===== config.mk =====
export PLATFORM = ihp-sg13g2
export DESIGN_NAME = div_sign_seq
export DESIGN_NICKNAME = d
export VERILOG_FILES = /design/src/rtl/div_sign_seq_pkg.sv /design/src/rtl/div_sign_seq_neg_cond.sv /design/src/rtl/div_sign_seq.sv
export SDC_FILE = /design/constraint.sdc
export NUM_CORES = 1
export LEC_CHECK = 0
export BUFFER_PORTS_ARGS = -buffer_cell sg13g2_buf_2
export CORE_MARGIN = 20
export CORE_UTILIZATION = 50
export DETAILED_ROUTE_END_ITERATION = 6
export PLACE_DENSITY_LB_ADDON = 0.2
export SLEW_MARGIN = 0
export SYNTH_ARGS = -nofsm -noshare
export SYNTH_HDL_FRONTEND = slang
export SYNTH_SLANG_ARGS = --single-unit

===== constraint.sdc =====
create_clock -name clock -period 3.3 [get_ports clock]
set_input_delay 0.33 -clock clock [delete_from_list [all_inputs] [get_ports clock]]
set_output_delay 0.33 -clock clock [all_outputs]
set_load 0.05 [all_outputs]

===== src/rtl/div_sign_seq_pkg.sv =====
// rtl/div_sign_seq_pkg.sv - shared muldiv package: sequencer states, INT_MIN, timeout counter width
package div_sign_seq_pkg;

  typedef enum logic [1:0] {
    IDLE,
    LAUNCH,
    WAIT,
    DONE
  } state_t;

  localparam logic [31:0] INT_MIN = 32'h8000_0000;

  // Wide enough for any TIMEOUT_CYC up to 255
  localparam int TMO_W = 8;

endpackage


===== src/rtl/div_sign_seq_neg_cond.sv =====
// rtl/div_sign_seq_neg_cond.sv - conditional two's-complement negate, WIDTH bits
module div_sign_seq_neg_cond #(
  parameter int WIDTH = 32
) (
  input  logic [WIDTH-1:0] x,
  input  logic             neg,
  output logic [WIDTH-1:0] y
);

  assign y = neg ? (~x + WIDTH'(1)) : x;

endmodule


===== src/rtl/div_sign_seq.sv =====
// rtl/div_sign_seq.sv - signed-division sequencer around an unsigned divider; DIV_ZERO_FASTPATH_EN skips the divider on /0 and overflow
module div_sign_seq
  import div_sign_seq_pkg::*;
#(
  parameter int WIDTH       = 32,
  parameter int TIMEOUT_CYC = 40
) (
  input  logic             clock,
  input  logic             reset,
  input  logic             ctrl_DIV,
  input  logic             is_signed,
  input  logic [WIDTH-1:0] operand_a,
  input  logic [WIDTH-1:0] operand_b,
  output logic             div_start,
  output logic [WIDTH-1:0] div_a,
  output logic [WIDTH-1:0] div_b,
  input  logic [WIDTH-1:0] div_quotient,
  input  logic [WIDTH-1:0] div_remainder,
  input  logic             div_ready,
  input  logic             div_exception,
  output logic [WIDTH-1:0] data_result,
  output logic [WIDTH-1:0] data_rem,
  output logic             data_exception,
  output logic             data_resultRDY,
  output logic             busy
);

  localparam logic [WIDTH-1:0] MIN_VAL = WIDTH'(INT_MIN);

  state_t state, next_state;

  logic             sa_now, sb_now, zero_now, ovf_now;
  logic             sa_r, sb_r, zero_r, ovf_r;
  logic [WIDTH-1:0] a_r;
  logic [WIDTH-1:0] mag_a, mag_b, fix_q, fix_r;
  logic [TMO_W-1:0] tmo_cnt;
  logic             tmo_hit;
  logic             load, fin_zero, fin_ovf, fin_tmo;
  logic [WIDTH-1:0] fin_a, res_q, res_r;
  logic             res_exc;

  assign sa_now   = is_signed & operand_a[WIDTH-1];
  assign sb_now   = is_signed & operand_b[WIDTH-1];
  assign zero_now = (operand_b == '0);
  assign ovf_now  = is_signed && (operand_a == MIN_VAL) && (operand_b == '1);
  assign tmo_hit  = (tmo_cnt == TMO_W'(TIMEOUT_CYC - 1));

  div_sign_seq_neg_cond #(.WIDTH(WIDTH)) u_neg_a (.x(operand_a),     .neg(sa_now),      .y(mag_a));
  div_sign_seq_neg_cond #(.WIDTH(WIDTH)) u_neg_b (.x(operand_b),     .neg(sb_now),      .y(mag_b));
  div_sign_seq_neg_cond #(.WIDTH(WIDTH)) u_neg_q (.x(div_quotient),  .neg(sa_r ^ sb_r), .y(fix_q));
  div_sign_seq_neg_cond #(.WIDTH(WIDTH)) u_neg_r (.x(div_remainder), .neg(sa_r),        .y(fix_r));

  always_comb begin
    next_state     = state;
    load           = 1'b0;
    fin_zero       = zero_r;
    fin_ovf        = ovf_r;
    fin_tmo        = 1'b0;
    fin_a          = a_r;
    div_start      = 1'b0;
    data_resultRDY = 1'b0;
    busy           = 1'b1;
    case (state)
      IDLE: begin
        busy = 1'b0;
        if (ctrl_DIV) begin
          next_state = LAUNCH;
`ifdef DIV_ZERO_FASTPATH_EN
          if (zero_now || ovf_now) begin
            next_state = DONE;
            load       = 1'b1;
            fin_zero   = zero_now;
            fin_ovf    = ovf_now;
            fin_a      = operand_a;
          end
`endif
        end
      end
      LAUNCH: begin
        div_start  = 1'b1;
        next_state = WAIT;
      end
      WAIT: begin
        // A ready on the last counted cycle still wins over the timeout
        if (div_ready) begin
          next_state = DONE;
          load       = 1'b1;
        end else if (tmo_hit) begin
          next_state = DONE;
          load       = 1'b1;
          fin_tmo    = 1'b1;
        end
      end
      DONE: begin
        data_resultRDY = 1'b1;
        next_state     = IDLE;
      end
      default: next_state = IDLE;
    endcase

    if (fin_zero) begin
      res_q   = '0;
      res_r   = fin_a;
      res_exc = 1'b1;
    end else if (fin_ovf) begin
      res_q   = MIN_VAL;
      res_r   = '0;
      res_exc = 1'b1;
    end else if (fin_tmo) begin
      res_q   = '0;
      res_r   = '0;
      res_exc = 1'b1;
    end else begin
      res_q   = fix_q;
      res_r   = fix_r;
      res_exc = div_exception;
    end
  end

  always_ff @(posedge clock or posedge reset) begin
    if (reset) begin
      state          <= IDLE;
      tmo_cnt        <= '0;
      sa_r           <= 1'b0;
      sb_r           <= 1'b0;
      zero_r         <= 1'b0;
      ovf_r          <= 1'b0;
      a_r            <= '0;
      div_a          <= '0;
      div_b          <= '0;
      data_result    <= '0;
      data_rem       <= '0;
      data_exception <= 1'b0;
    end else begin
      state <= next_state;
      if (state == IDLE && ctrl_DIV) begin
        sa_r   <= sa_now;
        sb_r   <= sb_now;
        zero_r <= zero_now;
        ovf_r  <= ovf_now;
        a_r    <= operand_a;
        div_a  <= mag_a;
        div_b  <= mag_b;
      end
      if (state == WAIT && !div_ready) begin
        tmo_cnt <= tmo_cnt + TMO_W'(1);
      end else begin
        tmo_cnt <= '0;
      end
      if (load) begin
        data_result    <= res_q;
        data_rem       <= res_r;
        data_exception <= res_exc;
      end
    end
  end

endmodule


[Yosys cells after proc, flatten, opt, wreduce, memory -nomap -nowiden]
Cells that the tools add are included.
Word-level totals
  bits in registers: 175
  output and inout bits: 132
  logic and storage cells: 66
  input bits: 134
Operators by class
  equality and inequality tests: 8
  reduce and logical (&&, ||, !) cells: 8
  bitwise gates (word level): 7
  mux-type cells: 26
  add/subtract/negate cells: 5
Operators with widths (number)
  32-bit two-way mux: 10
  32-bit by 1-bit adder with 32-bit output (second input constant): 4
  32-bit NOT: 4
  32-bit equality test (second input constant): 2
  32-bit zero test: 1
  1-bit two-way mux: 11
  8-bit by 1-bit adder with 8-bit output (second input constant): 1
  8-bit by 6-bit equality test with 1-bit output (second input constant): 1
  8-bit two-way mux: 1
  2-bit one-hot mux with 4 select lines: 1
  2-bit two-way mux: 3
  2-bit equality test (second input constant): 2
  1-bit logical AND: 4
  3-bit != test (second input constant): 1
  1-bit bitwise AND: 2
  2-bit by 1-bit equality test with 1-bit output (second input constant): 1
  2-bit zero test: 1
  2-bit != test (second input constant): 1
  2-bit AND reduction: 1
  1-bit zero test: 1
  1-bit XOR: 1

[Longest topological paths before layout]
Gate-level depths: netlist of run 1.
  depth in word-level cells: 7
  depth in mapped cells: 8
  gate-level depth less buffers: 5

[Hierarchy]
Synthesis of run 1 repeated with hierarchy kept, for this count alone.
Second synthesis, totals
  cell total of the unflattened synthesis: 986
  area total of the unflattened synthesis: 17909.3 sq um
By module, submodules not included
  div_sign_seq: area an instance 13496.7 sq um, seq. area each 8573.0 sq um, instances 1, cells an instance 594
  div_sign_seq_neg_cond: area an instance 1103.2 sq um, seq. area each 0.0 sq um, instances 4, cells an instance 98

[Worst setup path after synthesis of run 1]
No wires, ideal clock.
  path kind: input -> register
  start point: in operand_b[9]
  end point: reg zero_r (netlist: fin_zero)
  library setup time: 0.128 ns
  stages on the path: 8
  arrival time: 1.337 ns
  data required time: 3.172 ns
  setup slack: 1.835 ns
  buffers on the path: 3
  path through: buf_16 > nor4_2 > nand4_1 > buf_4 > or4_1 > buf_2 > or4_1 > o21ai_1
Between the ends
  longest elaborated chain between the ends: 1
Ends and longest elaborated chain
  start, declared: line div_sign_seq.sv:13  | input logic [WIDTH-1:0] operand_b,
  32-bit zero test: line div_sign_seq.sv:44  | assign zero_now = (operand_b == '0);
  end signal, assigned: line div_sign_seq.sv:139  | zero_r <= zero_now;
  end, declared: line div_sign_seq.sv:33  | logic sa_r, sb_r, zero_r, ovf_r;
Every way passes these cells.
A chain may end at the register's enable or synchronous reset.

[Worst setup path after layout of run 1]
  start point: reg tmo_cnt[0]
  end point: reg data_rem[22]
Between the ends
  longest elaborated chain between the ends: 7
  elaborated cells on any way between the ends: 9
  classes of those cells: eq/ne (1); mux (8)
Ends and longest elaborated chain
  start, declared: line div_sign_seq.sv:36  | logic [TMO_W-1:0] tmo_cnt;
  start signal, assigned: line div_sign_seq.sv:146  | tmo_cnt <= tmo_cnt + TMO_W'(1);
  8-bit by 6-bit equality test with 1-bit output (*): line div_sign_seq.sv:46  | assign tmo_hit = (tmo_cnt == TMO_W'(TIMEOUT_CYC - 1));
  1-bit two-way mux (*): line div_sign_seq.sv:88  | end else if (tmo_hit) begin
  1-bit two-way mux: line div_sign_seq.sv:85  | if (div_ready) begin
  1-bit two-way mux: line div_sign_seq.sv:63  | case (state)
  32-bit two-way mux: line div_sign_seq.sv:109  | end else if (fin_tmo) begin
  32-bit two-way mux: line div_sign_seq.sv:105  | end else if (fin_ovf) begin
  32-bit two-way mux: line div_sign_seq.sv:101  | if (fin_zero) begin
  end signal, assigned: line div_sign_seq.sv:152  | data_rem <= res_r;
  end, declared: line div_sign_seq.sv:22  | output logic [WIDTH-1:0] data_rem,
Mark *: on every way between the ends. The rest lies on a longest branch, timed or not.

==> impl_metrics.ini, run 1 <==
[sta]
fmax_ghz = 0.5383
rsz0062_at_grt = no
finClkSkew_ps = 5.343
finalCritPeriodShare = 0.5629
fin_crit_ps = 1858
finalSetupViolCount = 0
tns_ps = 0
hold_viol_final = 0
maxSlewHeadroom = 0.7970
drv_fanout = 1
drv_slew = 0
worstMarginPinSlew_ps = 508.9

[route]
wl_per_cell_um = 30.57
viasPerCell = 6.491
detailedRoute.firstPassIterationCount = 5
ant_nets = 0
dr.first_iter.drc_count = 726
drcViolationCount = 0
routed_wl_um = 48730
vias = 10350

[cts]
cts_tree = built
htreeDepth = 5
post_cts_resized = 0
cts_setup_buffers = 0
cts_hold_buf = 0
clkLatencyLatePin_ps = 370
cts.clk_slew.worst_paths_ps = 30
cts.sinks = 174
cts-buffers-inserted = 49
root_buffer = buf_8
clock_path_buffers = 3

[die]
coreArea_mm2 = 0.03775
die_h_um = 236.3
row_count = 51
die_w_um = 236.3
dieArea_mm2 = 0.05583
ios = 266
initial_utilization = 0.5102
tap_cells = 0

[placement]
dp.cells = 1531
place_congestion = 0.5457
place_hpwl_um = 39660
io_buffers = 265

[synthesis]
ys_ff_latch = 174
synthCells = 1244
syn_avg_cell_area_um2 = 15.48
ys_warn_count = 1
synth_area_mm2 = 0.01926
yosysUniqueCellTypes = 32
synth_nets = 1378
seq_area_frac_synth = 0.4426

[hold_path]
whs_endpoint = data_exception
hold_class = input port to flop
hold_path_depth = 3
hp-start = div_exception

[global_route]
antenna_found_initial = 0
grt-ovfl-total = 0
grt_pass1_wl_um = 73580
use_metal3 = 0.1847
busiest_layer = Metal2
grt_pass1_vias = 10420
grtUsageTotal = 0.1141
globalRoutemetal4Util = 0.0008648
grt_max_degree = 17
gr-usage-metal2 = 0.2809

[layout]
n_fill_cell = 2004
layout.cells.non_filler = 1594
final_common_cell = buf_2
final_util = 0.6166
area_delta_synth_final_pct = 20.86
n_antenna_cell = 0
nNetsFinal = 1716
drive_gt1_frac = 0.2070
layout_common_cells = buf_2 (265), dfrbpq_1 (174), nand2_1 (154)

[worst_setup_path]
r2r_setup_slack_ps = 1440
r2r-end = data_rem[22]
rr_startpoint = tmo_cnt[0]
ff2ff_path_depth = 8
cp-end-kind = flop
crit_fanout = 8
worst-endpoint-required_ps = 3550
crit_arrival_ps = 2110
path_class = flop to flop
start_kind = flop

[power]
ir_drop_uv = 7909
p_per_area_mw_per_mm2 = 447.7
p_leak_nw = 1040

[status]
outcome = finished with violations
failed_checks = max-fanout violations

[job]
cap_violations = 0
[sequential cells by signal (all words and copies together), names as in the netlist]
signal and cells:
fin_ovf 1, div_a 32, state 2, data_result 32, sb_r 1, data_rem 32
fin_zero 1, data_exception 1, tmo_cnt 8, sa_r 1, a_r 31, div_b 32
[cell usage after synthesis]
| cell type | number | area (um2) |
|---|---|---|
| dfrbpq_1 | 174 | 8524 |
| nand2_1 | 154 | 1118 |
| o21ai_1 | 99 | 898.1 |
| nand3_1 | 88 | 798.3 |
| buf_1 | 86 | 624.2 |
| nand4_1 | 81 | 881.8 |
| nor2_1 | 67 | 486.3 |
| inv_1 | 61 | 332.0 |
| mux2_1 | 50 | 907.2 |
| nor3_1 | 41 | 372.0 |
| a21oi_1 | 40 | 362.9 |
| xnor2_1 | 40 | 580.6 |
| or4_1 | 37 | 537.1 |
| xor2_1 | 34 | 493.5 |
| nand3b_1 | 31 | 393.7 |
| and2_1 | 21 | 190.5 |
| a22oi_1 | 17 | 184.4 |
| and3_1 | 17 | 215.9 |
| nor4_1 | 17 | 185.1 |
| buf_2 | 16 | 145.2 |
| nand2b_1 | 11 | 99.79 |
| nor4_2 | 11 | 239.5 |
| or3_1 | 10 | 127.0 |
| a21o_1 | 7 | 88.91 |
| or2_1 | 7 | 63.50 |
| buf_4 | 6 | 87.09 |
| a221oi_1 | 5 | 72.58 |
| and4_1 | 5 | 72.58 |
| nor2b_1 | 5 | 45.36 |
| nor3_2 | 4 | 65.32 |
| buf_16 | 1 | 45.36 |
| buf_8 | 1 | 23.59 |
[worst max-delay path by stage]
stage          slack [ps]             start  cells past startpoint           end
2_1_floorplan        1260             reset                      1       a_r[10]
3_3_place_gp         1310  div_remainder[1]                      6  data_rem[20]
3_5_place_dp         1240  div_remainder[0]                      6  data_rem[20]
4_1_cts              1470        tmo_cnt[0]                      8  data_rem[22]
5_1_grt              1290        tmo_cnt[0]                      8  data_rem[27]
6_report             1440        tmo_cnt[0]                      8  data_rem[22]
[critical path, cell delays in order (launching register included)]
cell	delay [ps]
dfrbpq_1	210
and3_1	200
nand4_1	140
a21oi_1	280
buf_1	280
buf_1	220
buf_1	180
nand3_1	170
nand4_1	70
[where the power goes]
group	total (mW)	switching [mW]	internal (mW)
Sequential	4.53	0.353	4.17
Clock	2.16	0.709	1.45
Combinational	3.73	2.55	1.18
Total	10.4	3.62	6.81
[logic make-up after synthesis]
group / synth area share
xor gates and xnor gates: 0.05577
and+or+nand+nor: 0.3059
DFF: 0.4426
muxes: 0.04710
AOI/OAI and AO/OA: 0.08343
buffers and inverters: 0.06528
[layout make-up]
type | instances | area, um2 | share of cell area
clock buffers | 49 | 1504 | 0.06461
repair buffers | 397 | 3362 | 0.1444
clock inverters | 14 | 76.20 | 0.003273
inverters | 61 | 333.9 | 0.01434
flip-flops and latches | 174 | 8524 | 0.3661
multi-input cells | 899 | 9480 | 0.4072
[per-stage QoR]
step | instance area, um2 | total power, mW | setup WS (ps) | hold WS, ps
6_report | 23280 | 10.42 | 1442 | 139.6
5_1_grt | 23280 | 10.90 | 1293 | 126.8
4_1_cts | 23280 | 10.46 | 1473 | 112.6
3_5_place_dp | 21700 | 8.292 | 1235 | 275.1
3_3_place_gp | 21700 | 8.239 | 1314 | 271.1
2_1_floorplan | 19260 | 7.047 | 1258 | 261.6
[layer usage]
| metal | wire [um] | part of all wire |
|---|---|---|
| Metal5 | 26 | 0.00053 |
| Metal4 | 1910 | 0.039 |
| Metal3 | 22160 | 0.45 |
| Metal2 | 24630 | 0.51 |
Power figures use the tool's default switching activity.
==> run 2, diff against run 1 <==
--- a/config.mk
+++ b/config.mk
@@ -5,9 +5,10 @@
 export SDC_FILE = /design/constraint.sdc
 export NUM_CORES = 1
 export LEC_CHECK = 0
+export ABC_AREA = 1
 export BUFFER_PORTS_ARGS = -buffer_cell sg13g2_buf_2
 export CORE_MARGIN = 20
-export CORE_UTILIZATION = 50
+export CORE_UTILIZATION = 49
 export DETAILED_ROUTE_END_ITERATION = 6
 export PLACE_DENSITY_LB_ADDON = 0.2
 export SLEW_MARGIN = 0
==> constraint.sdc (replaced) <==
create_clock -name clock -period 1.7 [get_ports clock]
set_input_delay 0.17 -clock clock [delete_from_list [all_inputs] [get_ports clock]]
set_output_delay 0.17 -clock clock [all_outputs]
set_load 0.05 [all_outputs]
==> run 2 against run 1 <==
The run ends with max-fanout violations, negative setup slack unresolved. Power rose by 94%. Flip-flop and latch count did not move. Core utilization rose by 5.6 points. Non-clock buffer count rose by 123. Area after synthesis fell by 10%. Global-route usage fell by 0.48 points. Wire length fell by 8.9%. Register-to-register slack got worse by 1200 ps. Critical path depth rose by 15. Critical endpoint is now div_a[26]. Largest cell class is now flip-flops and latches.
==> impl_metrics.ini, run 2 <==
[worst_setup_path]
r2r-end = data_result[5]
cp-end-kind = flop
ff2ff_path_depth = 14
worst-endpoint-required_ps = 1960
path_class = input port to flop
crit_arrival_ps = 1980
rr_startpoint = tmo_cnt[0]
crit_fanout = 5
r2r_setup_slack_ps = 200
start_kind = input port

[layout]
final_util = 0.6726
drive_gt1_frac = 0.2399
layout_common_cells = buf_2 (271), buf_1 (224), nand2_1 (181)
final_common_cell = buf_2
design_area_mm2 = 0.02338
n_antenna_cell = 0
nNetsFinal = 1848
area_delta_synth_final_pct = 35.06

[hold_path]
hold_path_depth = 3
whs_endpoint = data_result[24]
hp-start = div_quotient[24]
hold_class = input port to flop

[cts]
cts_tree = built
cts.sinks = 174
cts-buffers-inserted = 49
htreeDepth = 5
cts.clk_slew.worst_paths_ps = 30
clock_path_buffers = 3
root_buffer = buf_8
clkLatencyLatePin_ps = 370

[die]
coreArea_mm2 = 0.03476
die_w_um = 228.0
tap_cells = 0
ios = 266
die_h_um = 228.0
initial_utilization = 0.4980
dieArea_mm2 = 0.05197
row_count = 49

[placement]
io_buffers = 265
place_congestion = 0.5677
placed_area_mm2 = 0.02109
place_hpwl_um = 35480

[synthesis]
synthCells = 1200
syn_avg_cell_area_um2 = 14.43
ys_ff_latch = 174
yosysMostFrequentCell = nand2_1
synth_commonest_cells = nand2_1 (202), dfrbpq_1 (174), inv_1 (148), o21ai_1 (121), nor2_1 (108)
seq_area_frac_synth = 0.4924
synth_nets = 1334
yosys.area.top_type = dfrbpq_1
synth_area_leaders = dfrbpq_1 (49%), nand2_1 (8.5%), o21ai_1 (6.3%)
ys_warn_count = 1
yosysUniqueCellTypes = 26
yosys_most_used_dff = dfrbpq_1
synthDominantCellAreaShare = 0.4924
synth_area_mm2 = 0.01731

[sta]
fmax_ghz = 0.5813
finalCritPeriodShare = 1.012
hold_viol_final = 0
layout_setup_ws_ps = -20.31
finClkSkew_ps = 6.079
finalSetupViolCount = 4
drv_fanout = 1
worstMarginPinSlew_ps = 315.3
drv_slew = 0
hold_ws_ps = 16.79
rsz0062_at_grt = yes
maxSlewHeadroom = 0.8743
fin_crit_ps = 1720

[power]
p_leak_nw = 864.8
totalPowerFinal_mw = 20.22
p_per_area_mw_per_mm2 = 864.7
ir_drop_uv = 18760

[global_route]
grt_pass1_vias = 9897
antenna_found_initial = 0
grt_pass1_wl_um = 65970
grt_max_degree = 17
grt-ovfl-total = 0
grtUsageTotal = 0.1094

[job]
cap_violations = 0

[route]
viasPerCell = 5.622
wl_per_cell_um = 25.72
ant_nets = 0
vias = 9704
routed_wl_um = 44390
detailedRoute.firstPassIterationCount = 4
dr.first_iter.drc_count = 502
drcViolationCount = 0

[status]
failed_checks = max-fanout violations, negative setup slack
outcome = finished with violations
==> run 2: cell count changes in the layout (fill, tap and decap cells not counted), sizes merged, moves of 20 or more <==
cell	change
o21ai	+22
nand3	-22
or4	-37
nor4	-22
inv	+88
mux2	-47
nor2	+53
a21oi	+65
nand2	+53
xor2	-22
nand4	-66
nor3	-20
buf	+110
==> run 2: kinds of logic (layout without fill, tap and decap cells) <==
kind of cell | count (synthesis) | after routing | share of synthesized area
AND/OR/NAND/NOR | 484 | 484 | 0.2331
AO/OA/AOI/OAI | 265 | 265 | 0.1434
buffers and inverters | 206 | 732 | 0.07086
flip-flops | 174 | 174 | 0.4924
XOR/XNOR | 68 | 68 | 0.05702
multiplexers | 3 | 3 | 0.003145
==> run 2: repair_timing <==
action | 4_1_cts | 5_1_grt
hold buffers | 11 | 2
gates resized for setup | 0 | 41
setup buffers | 0 | 27
setup endpoints to repair | 0 | 55
hold endpoints to repair | 11 | 2
==> run 2: through the flow <==
stage | worst slack [ps] | cells | setup TNS (ps)
after floorplan | -261.0 | 1200 | -6882
after global placement | -298.5 | 1623 | -11190
after detailed placement | -363.8 | 1623 | -13710
after CTS | 35.15 | 1697 | 0
after global routing | -238.9 | 1726 | -3284
final | -20.31 | 1726 | -66.15
==> run 2: how the worst max path moves through the flow <==
stage,startpoint,endpoint,slack (ps),cells past startpoint
final,operand_a[1],div_a[26],-20,23
after global routing,operand_a[1],fin_ovf,-240,23
after CTS,operand_a[0],fin_ovf,40,23
after detailed placement,operand_a[0],div_a[31],-360,23
after global placement,operand_a[0],fin_ovf,-300,23
after floorplan,operand_b[1],div_b[30],-260,14
==> run 2: final cells by class <==
class | count | area [um2]
clock buffers | 49 | 1504
flip-flops and latches | 174 | 8524
repair buffers | 520 | 4630
inverters | 149 | 929.0
clock inverters | 14 | 76.20
fillers | 1776 | 11380
multi-input cells | 820 | 7717
==> run 2: critical path, stage by stage <==
cell	delay [ps]
buf_16	60
inv_8	20
nand3_1	130
nor2_2	110
nand2_2	70
nor2_2	70
nand2_2	60
nor2_2	70
nand2_2	60
nor2_2	70
nand2_2	60
nor2b_2	60
nand3_1	120
nor2_2	90
nand2_2	70
nor2_2	60
nand4_1	90
buf_4	110
nor3_2	150
nand3_1	150
nand2_1	60
nand2_1	50
nand2_1	40
==> run 2: layer usage <==
metal	routed length, um	vias to the layer above	track usage
Metal5	0	-	0
Metal4	769	0	0
Metal3	21650	164	0.1934
Metal1	-	5105	-
Metal2	21970	4435	0.2493
==> run 2: where the power goes <==
part / total, mW / internal [mW] / switching, mW
sequential: 8.76 / 8.05 / 0.717
combinational: 7.25 / 2.29 / 4.97
clock: 4.20 / 2.82 / 1.38
